===== config.mk =====
export PLATFORM = ihp-sg13g2
export DESIGN_NAME = cam_dvp_capture
export DESIGN_NICKNAME = d
export VERILOG_FILES = /design/src/rtl/cam_pkg.sv /design/src/rtl/sync_ff.sv /design/src/rtl/cam_dvp_capture.sv
export SDC_FILE = /design/constraint.sdc
export NUM_CORES = 1
export LEC_CHECK = 0
export ABC_AREA = 1
export ABC_CLOCK_PERIOD_IN_PS = 2100
export BUFFER_PORTS_ARGS = -buffer_cell sg13g2_buf_2
export CAP_MARGIN = 20
export CORE_MARGIN = 24
export CORE_UTILIZATION = 56
export CTS_CLUSTER_SIZE = 7
export DETAILED_ROUTE_END_ITERATION = 8
export GPL_TIMING_DRIVEN = 0
export PLACE_DENSITY_LB_ADDON = 0.05
export SYNTH_ARGS = -nofsm -noshare
export SYNTH_HDL_FRONTEND = slang
export SYNTH_SLANG_ARGS = --single-unit

===== constraint.sdc =====
create_clock -name clk -period 2.1 [get_ports clk]
set_input_delay 0.21 -clock clk [delete_from_list [all_inputs] [get_ports clk]]
set_output_delay 0.21 -clock clk [all_outputs]
set_load 0.01 [all_outputs]

===== src/rtl/cam_pkg.sv =====
// cam_pkg: shared FSM states and RGB565 field layout for the camera capture path
package cam_pkg;
  typedef enum logic [1:0] {IDLE = 2'd0, WAIT_VS = 2'd1, ACTIVE = 2'd2} state_t;
  localparam int R_LSB = 11;
  localparam int R_W   = 5;
  localparam int G_LSB = 5;
  localparam int G_W   = 6;
  localparam int B_LSB = 0;
  localparam int B_W   = 5;
  function automatic logic [15:0] rgb565(input logic [R_W-1:0] r, input logic [G_W-1:0] g, input logic [B_W-1:0] b);
    logic [15:0] p;
    p = '0;
    p[R_LSB +: R_W] = r;
    p[G_LSB +: G_W] = g;
    p[B_LSB +: B_W] = b;
    return p;
  endfunction
endpackage


===== src/rtl/sync_ff.sv =====
// sync_ff: async-clear multi-flop synchronizer chain for a bus of asynchronous inputs
module sync_ff #(
  parameter int WIDTH  = 1,
  parameter int STAGES = 2
) (
  input  logic             clk,
  input  logic             reset_n,
  input  logic [WIDTH-1:0] d_i,
  output logic [WIDTH-1:0] q_o
);
  logic [WIDTH-1:0] chain_q [STAGES];
  // shift every bit through STAGES flops; reset clears the whole chain
  always_ff @(posedge clk or negedge reset_n)
    if (!reset_n) begin
      for (int i = 0; i < STAGES; i++) chain_q[i] <= '0;
    end else begin
      chain_q[0] <= d_i;
      for (int i = 1; i < STAGES; i++) chain_q[i] <= chain_q[i-1];
    end
  assign q_o = chain_q[STAGES-1];
endmodule


===== src/rtl/cam_dvp_capture.sv =====
// cam_dvp_capture: oversampled DVP byte capture, RGB565 pairing and valid/ready pixel output
module cam_dvp_capture
  import cam_pkg::*;
#(
  parameter int SYNC_STAGES = 2,
  parameter int LINE_PIX    = 640,
  parameter int CNT_W       = 16
) (
  input  logic             clk,
  input  logic             reset_n,
  input  logic             capture_en,
  input  logic             cam_pclk,
  input  logic             cam_vsync,
  input  logic             cam_hsync,
  input  logic [7:0]       cam_data,
  input  logic             img_ready,
  output logic             img_valid,
  output logic [15:0]      img_data,
  output logic             img_sync,
  output logic [CNT_W-1:0] frame_count,
  output logic [CNT_W-1:0] drop_count,
  output logic             line_err
);
  logic             pclk_s, vs_s, hs_s;
  logic [7:0]       data_s;
  logic             pclk_prev_q, vs_prev_q, hs_prev_q;
  state_t           state_q;
  logic             phase_q, first_q, err_q;
  logic [7:0]       hi_q;
  logic [15:0]      pix_cnt_q;
  logic [CNT_W-1:0] frame_q, drop_q, drop_d;
  logic             valid_q, valid_d, sync_q;
  logic [15:0]      data_q;
  logic             pclk_rise, vs_rise, vs_fall, hs_fall, form, load;
  sync_ff #(.WIDTH(11), .STAGES(SYNC_STAGES)) u_sync (
    .clk     (clk),
    .reset_n (reset_n),
    .d_i     ({cam_pclk, cam_vsync, cam_hsync, cam_data}),
    .q_o     ({pclk_s, vs_s, hs_s, data_s})
  );
  assign pclk_rise = pclk_s & ~pclk_prev_q;
  assign vs_rise   = vs_s & ~vs_prev_q;
  assign vs_fall   = ~vs_s & vs_prev_q;
  assign hs_fall   = ~hs_s & hs_prev_q;
  // a frame-ending vsync rise wins over a byte arriving in the same cycle
  assign form      = (state_q == ACTIVE) & ~vs_rise & pclk_rise & hs_s & phase_q;
  assign load      = form & (~valid_q | img_ready);
  // output slot and drop counter next state
  always_comb begin
    valid_d = load | (valid_q & ~img_ready);
    drop_d  = (form & ~load & (drop_q != '1)) ? drop_q + 1'b1 : drop_q;
  end
  // edge history, frame FSM, byte pairing, line checks and frame counter
  always_ff @(posedge clk or negedge reset_n)
    if (!reset_n) begin
      pclk_prev_q <= 1'b0;
      vs_prev_q   <= 1'b0;
      hs_prev_q   <= 1'b0;
      state_q     <= IDLE;
      phase_q     <= 1'b0;
      first_q     <= 1'b0;
      err_q       <= 1'b0;
      hi_q        <= '0;
      pix_cnt_q   <= '0;
      frame_q     <= '0;
    end else begin
      pclk_prev_q <= pclk_s;
      vs_prev_q   <= vs_s;
      hs_prev_q   <= hs_s;
      case (state_q)
        IDLE: if (vs_rise) state_q <= WAIT_VS;
        WAIT_VS: if (vs_fall && capture_en) begin
          state_q   <= ACTIVE;
          phase_q   <= 1'b0;
          pix_cnt_q <= '0;
          first_q   <= 1'b1;
        end
        ACTIVE: if (vs_rise) begin
          state_q   <= capture_en ? WAIT_VS : IDLE;
          frame_q   <= frame_q + 1'b1;
          phase_q   <= 1'b0;
          pix_cnt_q <= '0;
        end else if (hs_fall) begin
          if (phase_q || pix_cnt_q != 16'(LINE_PIX)) err_q <= 1'b1;
          phase_q   <= 1'b0;
          pix_cnt_q <= '0;
        end else if (pclk_rise && hs_s) begin
          if (!phase_q) hi_q <= data_s;
          else pix_cnt_q <= pix_cnt_q + 16'd1;
          phase_q <= ~phase_q;
        end
        default: state_q <= IDLE;
      endcase
      if (load) first_q <= 1'b0;
    end
  // single-entry output register; a held pixel is never overwritten
  always_ff @(posedge clk or negedge reset_n)
    if (!reset_n) begin
      valid_q <= 1'b0;
      sync_q  <= 1'b0;
      data_q  <= '0;
      drop_q  <= '0;
    end else begin
      valid_q <= valid_d;
      drop_q  <= drop_d;
      if (load) begin
        data_q <= rgb565(hi_q[7:3], {hi_q[2:0], data_s[7:5]}, data_s[4:0]);
        sync_q <= first_q;
      end
    end
  assign img_valid   = valid_q;
  assign img_data    = data_q;
  assign img_sync    = sync_q;
  assign frame_count = frame_q;
  assign drop_count  = drop_q;
  assign line_err    = err_q;
endmodule


==> results of run 1 <==
## area by class of cell
class,count,area [um2]
Buffer,10,97.98
Clock buffer,17,391.9
Clock inverter,8,43.55
Fill cell,639,4111
Inverter,37,203.2
Multi-Input combinational cell,251,2433
Sequential cell,104,5097
Timing Repair Buffer,109,1012
## cell families (layout without fill, tap and decap cells)
group           count (synthesis)  in the layout  synth area share [%]
simple gates                  176            176                 19.03
flops                         104            104                 65.18
buf+inv                        47            181                 3.830
compound gates                 37             37                 4.526
xor+xnor                       30             30                 5.571
mux                             8              8                 1.857
## worst min-delay path by stage
stage                       start             to
3_5_place_dp   u_sync.chain_q[17]  u_sync.q_o[6]
4_1_cts                capture_en     state_q[0]
3_3_place_gp   u_sync.chain_q[15]  u_sync.q_o[4]
5_1_grt                capture_en     state_q[0]
2_1_floorplan  u_sync.chain_q[11]  u_sync.q_o[0]
6_report               capture_en     state_q[0]
## metrics by stage
step           setup slack (ns)  hold WS, ns  TNS, ns
3_5_place_dp           0.009396       0.1842        0
6_report                 0.1691       0.1051        0
2_1_floorplan            0.4525       0.1836        0
5_1_grt                -0.03444      0.08062  -0.2425
4_1_cts                 0.07864      0.08605        0
3_3_place_gp             0.2525       0.1841        0
## repair_timing
action,CTS,global route
endpoints found under the setup margin,8,12
pin swaps,1,2
endpoints found under the hold margin,11,0
gates resized for setup,0,7
setup buffers,2,6
hold buffers,11,0
## sequential cells by signal, indices dropped and copies added, names as in the netlist
signal / cells
vs_prev_q: 1
u_sync.q_o: 11
img_data: 16
pix_cnt_q: 16
pclk_prev_q: 1
drop_count: 16
frame_count: 16
hs_prev_q: 1
first_q: 1
img_valid: 1
hi_q: 8
line_err: 1
img_sync: 1
u_sync.chain_q: 11
state_q: 2
phase_q: 1
## tightest hold or removal path: stages
cell	delay (ns)
buf_2	0.07
nor2b_1	0.06
o21ai_1	0.07
## synth_stat cells
cell	n	share of area [%]
a21o_1	3	0.49
a21oi_1	8	0.93
a21oi_2	1	0.19
a22oi_1	1	0.14
and2_1	2	0.23
buf_1	7	0.65
buf_2	1	0.12
buf_4	1	0.19
buf_8	1	0.30
dfrbpq_1	104	65
inv_1	37	2.6
mux2_1	8	1.9
nand2_1	68	6.3
nand2_2	6	0.84
nand2b_1	6	0.70
nand3_1	23	2.7
nand3b_1	2	0.32
nand4_1	5	0.70
nor2_1	27	2.5
nor2b_1	8	0.93
nor2b_2	4	0.65
nor3_1	19	2.2
nor3_2	2	0.42
nor4_1	4	0.56
o21ai_1	24	2.8
xnor2_1	21	3.9
xor2_1	9	1.7
## power breakdown
group	switching [W]	total, W	internal, W
Combinational	0.000159	0.000268	0.000110
Sequential	0.0000497	0.00291	0.00286
Clock	0.000463	0.00105	0.000587
## layout by cell type (no fill, tap or decap), types with 5 or more instances in the layout
cell	Yosys	final
a21oi_1	8	8
buf_1	7	38
buf_2	1	68
buf_8	1	17
dfrbpq_1	104	103
dlygate4sd3_1	0	11
inv_1	37	44
mux2_1	8	8
nand2_1	68	67
nand2_2	6	7
nand2b_1	6	6
nand3_1	23	23
nand4_1	5	5
nor2_1	27	26
nor2b_1	8	7
nor2b_2	4	5
nor3_1	19	19
o21ai_1	24	24
xnor2_1	21	21
xor2_1	9	9
## layer usage
layer / part of all wire (%) / global-route usage, %
Metal5: 0 / 0
Metal3: 42 / 10.11
Metal4: 0.93 / 0
Metal2: 57 / 16.57
==> flow_summary.json, run 1 <==
{
  "syn_area_per_cell_um2": 19.44,
  "synth.distinct_cells": 27,
  "slew_headroom_pct": 88.23,
  "critical_path.max_fanout": 8,
  "leakagePower_nw": 308.6,
  "critPathTopFamily": "simple AND/OR/NAND/NOR gates",
  "clkTransAtPathRegs_ns": 0.04,
  "layout_min_cycle_time_ns": 1.931,
  "skew_ns": 0.005094,
  "maxCapViolations": 0,
  "dr_wl_metal3_mm": 5.442,
  "required_ns": 2.32,
  "synth_cells": 402,
  "clkSinkCount": 104,
  "grt_max_degree": 17,
  "wl_metal2_mm": 7.288,
  "via_count": 3003,
  "gr-total-overflow": 0,
  "violations": "max-fanout violations",
  "cts-root-buf": "buf_4",
  "vdd_drop_max_uv": 9026,
  "drv_fanout": 1,
  "clk_latency_ns": 0.34,
  "startpoint_type": "flop",
  "worst_path_largest_cell_delay_ns": 0.22,
  "layout-drive-gt1-share_pct": 19.59,
  "powerDensity_nw_per_um2": 455.6,
  "reg2reg_slack_ns": 0.17,
  "numCtsBuffers": 17,
  "tightest_slew_ns": 0.2951,
  "outcome": "finished with violations",
  "finalHoldViolCount": 0,
  "dp.cells": 492,
  "core.rowCount": 30,
  "timing.critical_path.cells": "nand2_2 -> nor2b_2 -> nand2_2 -> nor2b_2 -> nand2_2 -> nor2b_2 -> nand2_2 -> nor2b_2 -> nand3_1 -> nor3_2 -> nand3_1 -> buf_1 -> buf_2 -> buf_2 -> nand3_1 -> nand2_1",
  "slew_violations": 0,
  "power_w": 0.004228,
  "cp-end-kind": "flop",
  "pin_count": 66,
  "htreeDepth": 4,
  "diodes": 0,
  "die_w_um": 166.1,
  "wl_per_cell_um": 23.97,
  "crit_path_end": "drop_count[11]",
  "finalSetupViolCount": 0,
  "metal4_length_um": 119,
  "ys_seq_elements": 104,
  "layout.nets": 545,
  "critical_path_depth": 16,
  "syn-num-nets": 417,
  "fin_cells": 536,
  "via_per_inst": 5.603,
  "post-route-util_pct": 69.30,
  "dieHeight_um": 166.1,
  "drc": 0,
  "reg2reg_depth": 16,
  "worstPathArrival_ns": 2.15,
  "post-route-period-util_pct": 91.95,
  "dpl.hpwl_mm": 9.627,
  "synthToLayoutAreaGrowth_pct": 18.71,
  "antenna_left": 0,
  "hold_path_class": "input port to flop",
  "placed_area_um2": 8588,
  "ys_warn_count": 1,
  "core_area_um2": 13390,
  "grt_pass1_vias": 3130,
  "antenna_found_initial": 0,
  "final_area_um2": 9279,
  "worstReg2RegEnd": "drop_count[11]",
  "worstSetupPathType": "flop to flop",
  "synthesis.area_um2": 7816,
  "grt_pass1_wl_mm": 20.60,
  "initial_utilization_pct": 58.37,
  "max_freq_ghz": 0.5179,
  "clockBufferDepth": 2,
  "cp_num_buf_inv": 3,
  "reg2reg_from": "drop_count[1]",
  "port_buffers": 65,
  "seq_area_frac_synth_pct": 65.18,
  "drt_iter0_markers": 119,
  "crit_path_top_delay_cell": "dfrbpq_1",
  "dr.pass1.iters": 4,
  "tapcell.inserted": 0,
  "cts_tree": "done",
  "hold_path_depth": 3,
  "grt_util_all_layers_pct": 6.489,
  "gp_congestion": 0.5066,
  "setup.worst_path.start": "drop_count[1]",
  "wirelength_mm": 12.85,
  "dieArea_um2": 27600
}
Power figures use the tool's default switching activity.
==> run 2: changes to the inputs <==
--- a/config.mk
+++ b/config.mk
@@ -6,11 +6,11 @@
 export NUM_CORES = 1
 export LEC_CHECK = 0
 export ABC_AREA = 1
-export ABC_CLOCK_PERIOD_IN_PS = 2100
+export ABC_CLOCK_PERIOD_IN_PS = 1650
 export BUFFER_PORTS_ARGS = -buffer_cell sg13g2_buf_2
 export CAP_MARGIN = 20
 export CORE_MARGIN = 24
-export CORE_UTILIZATION = 56
+export CORE_UTILIZATION = 51
 export CTS_CLUSTER_SIZE = 7
 export DETAILED_ROUTE_END_ITERATION = 8
 export GPL_TIMING_DRIVEN = 0
==> constraint.sdc (replaced) <==
create_clock -name clk -period 1.65 [get_ports clk]
set_input_delay 0.165 -clock clk [delete_from_list [all_inputs] [get_ports clk]]
set_output_delay 0.165 -clock clk [all_outputs]
set_load 0.01 [all_outputs]
==> flow_summary.json, run 2 (synthesized netlist as in run 1, its figures left out) <==
{
  "slew_headroom_pct": 90.60,
  "critical_path.max_fanout": 8,
  "finalSetupViolCount": 7,
  "multi_input_area_um2": 2493,
  "drc": 0,
  "clkSinkCount": 104,
  "wirelength_mm": 13.85,
  "core_area_um2": 14920,
  "dieHeight_um": 171.8,
  "synthToLayoutAreaGrowth_pct": 26.83,
  "required_ns": 1.88,
  "antenna_left": 0,
  "post-route-period-util_pct": 101.7,
  "core.rowCount": 32,
  "postLayoutSetupSlackWorst_ns": -0.02886,
  "reg2reg_from": "drop_count[0]",
  "leakagePower_nw": 374.2,
  "worstPathArrival_ns": 1.91,
  "numCtsBuffers": 17,
  "die_w_um": 171.8,
  "htreeDepth": 4,
  "dpl.hpwl_mm": 9.522,
  "wl_per_cell_um": 23.20,
  "cts_tree": "done",
  "tns_ns": -0.08639,
  "dr.pass1.iters": 4,
  "vdd_drop_max_uv": 6926,
  "whs_ns": 0.03820,
  "slew_violations": 0,
  "finalHoldViolCount": 0,
  "initial_utilization_pct": 52.38,
  "grt_util_all_layers_pct": 6.584,
  "port_buffers": 65,
  "tightest_slew_ns": 0.2357,
  "reg2reg_slack_ns": -0.03,
  "power_w": 0.005414,
  "hold_path_class": "input port to flop",
  "layout-drive-gt1-share_pct": 21.94,
  "cts-root-buf": "buf_4",
  "dieArea_um2": 29520,
  "powerDensity_nw_per_um2": 546.1,
  "register_area_um2": 5100,
  "via_count": 3320,
  "grt_max_degree": 17,
  "pin_count": 66,
  "skew_ns": 0.01147,
  "worstSetupPathType": "flop to flop",
  "outcome": "finished with violations",
  "crit_path_end": "drop_count[6]",
  "diodes": 0,
  "drt_iter0_markers": 129,
  "worstReg2RegEnd": "drop_count[6]",
  "clockBufferDepth": 2,
  "layout_common_cells": "dfrbpq_1, buf_1, buf_2",
  "layout_commonest_cell": "dfrbpq_1",
  "startpoint_type": "flop",
  "reg2reg_depth": 16,
  "rsz0062_at_grt": "yes",
  "via_per_inst": 5.561,
  "gr-total-overflow": 0,
  "violations": "max-fanout violations, negative setup slack",
  "gp_congestion": 0.5068,
  "tapcell.inserted": 0,
  "drv_fanout": 1,
  "layout.nets": 606,
  "cp-end-kind": "flop",
  "setup.worst_path.start": "drop_count[0]",
  "fillerInstances": 725,
  "grt_pass1_vias": 3470,
  "antenna_found_initial": 0,
  "layout_min_cycle_time_ns": 1.679,
  "clkTransAtPathRegs_ns": 0.04,
  "clk_latency_ns": 0.35,
  "grt_pass1_wl_mm": 21.94,
  "max_freq_ghz": 0.5956,
  "maxCapViolations": 0
}
## run 2: cell types whose count changed in the layout (fill, tap and decap cells not counted), sizes merged
| cell | before | now |
|---|---|---|
| buf | 125 | 186 |
## run 2: how the worst min path moves through the flow
stage,startpoint,to,slack (ns),cells past startpoint
floorplan,u_sync.chain_q[11],u_sync.q_o[0],0.18,0
global placement,u_sync.chain_q[14],u_sync.q_o[3],0.18,0
detailed placement,u_sync.chain_q[11],u_sync.q_o[0],0.18,0
CTS,capture_en,state_q[0],0.04,3
global route,capture_en,state_q[0],0.01,3
finish,capture_en,state_q[0],0.04,3
## run 2: final cells by class
class | count | share of cell area [%]
Buffer | 10 | 1.153
Clock buffer | 17 | 3.953
Clock inverter | 8 | 0.4392
Inverter | 37 | 2.068
Multi-Input combinational cell | 251 | 25.15
Sequential cell | 104 | 51.45
Timing Repair Buffer | 170 | 15.79
## run 2: where the power goes
part | switching, W | total [W] | internal, W
clock | 0.000607 | 0.00135 | 0.000747
sequential | 0.0000630 | 0.00370 | 0.00364
combinational | 0.000204 | 0.000358 | 0.000153
total | 0.000874 | 0.00541 | 0.00454
## run 2: through the flow
stage | instance area [um2] | std cells | utilization, % | setup WS, ns
floorplan | 7816 | 402 | - | 0.002492
global placement | 8406 | 467 | 56.34 | -0.1893
detailed placement | 8602 | 494 | 57.65 | -0.4664
CTS | 9698 | 585 | 64.99 | 0.0006410
global route | 9914 | 597 | 66.44 | -0.1379
finish | 9914 | 597 | 66.44 | -0.02886
## run 2: what timing repair did
| item | 4_1_cts | 5_1_grt |
|---|---|---|
| pin swaps | 5 | 19 |
| hold buffers | 11 | 0 |
| endpoints found under the hold margin | 11 | 0 |
| endpoints found under the setup margin | 21 | 33 |
| cloned | 0 | 0 |
| gates resized for setup | 23 | 19 |
| setup buffers | 55 | 26 |
## run 2: critical path: stages (launching register included)
cell      delay, ns
dfrbpq_2       0.19
nand2_2        0.06
nor2b_2        0.08
nand2_2        0.06
nor2b_2        0.08
nand2_2        0.07
nor2b_2        0.07
nand2_2        0.07
nor2b_2        0.08
nand3_1        0.15
nor3_2         0.12
nand3_1        0.14
buf_2          0.12
buf_8          0.08
buf_16         0.07
nand3_1        0.05
nand2_1        0.06
## run 2: routing by layer
metal	routed length (um)	GRT usage, %	up-vias	part of all wire (%)
Metal5	0	0	-	0
Metal4	357	0.2006	0	2.6
Metal3	5789	9.990	69	42
Metal2	7704	16.95	1473	56
Metal1	-	-	1778	-
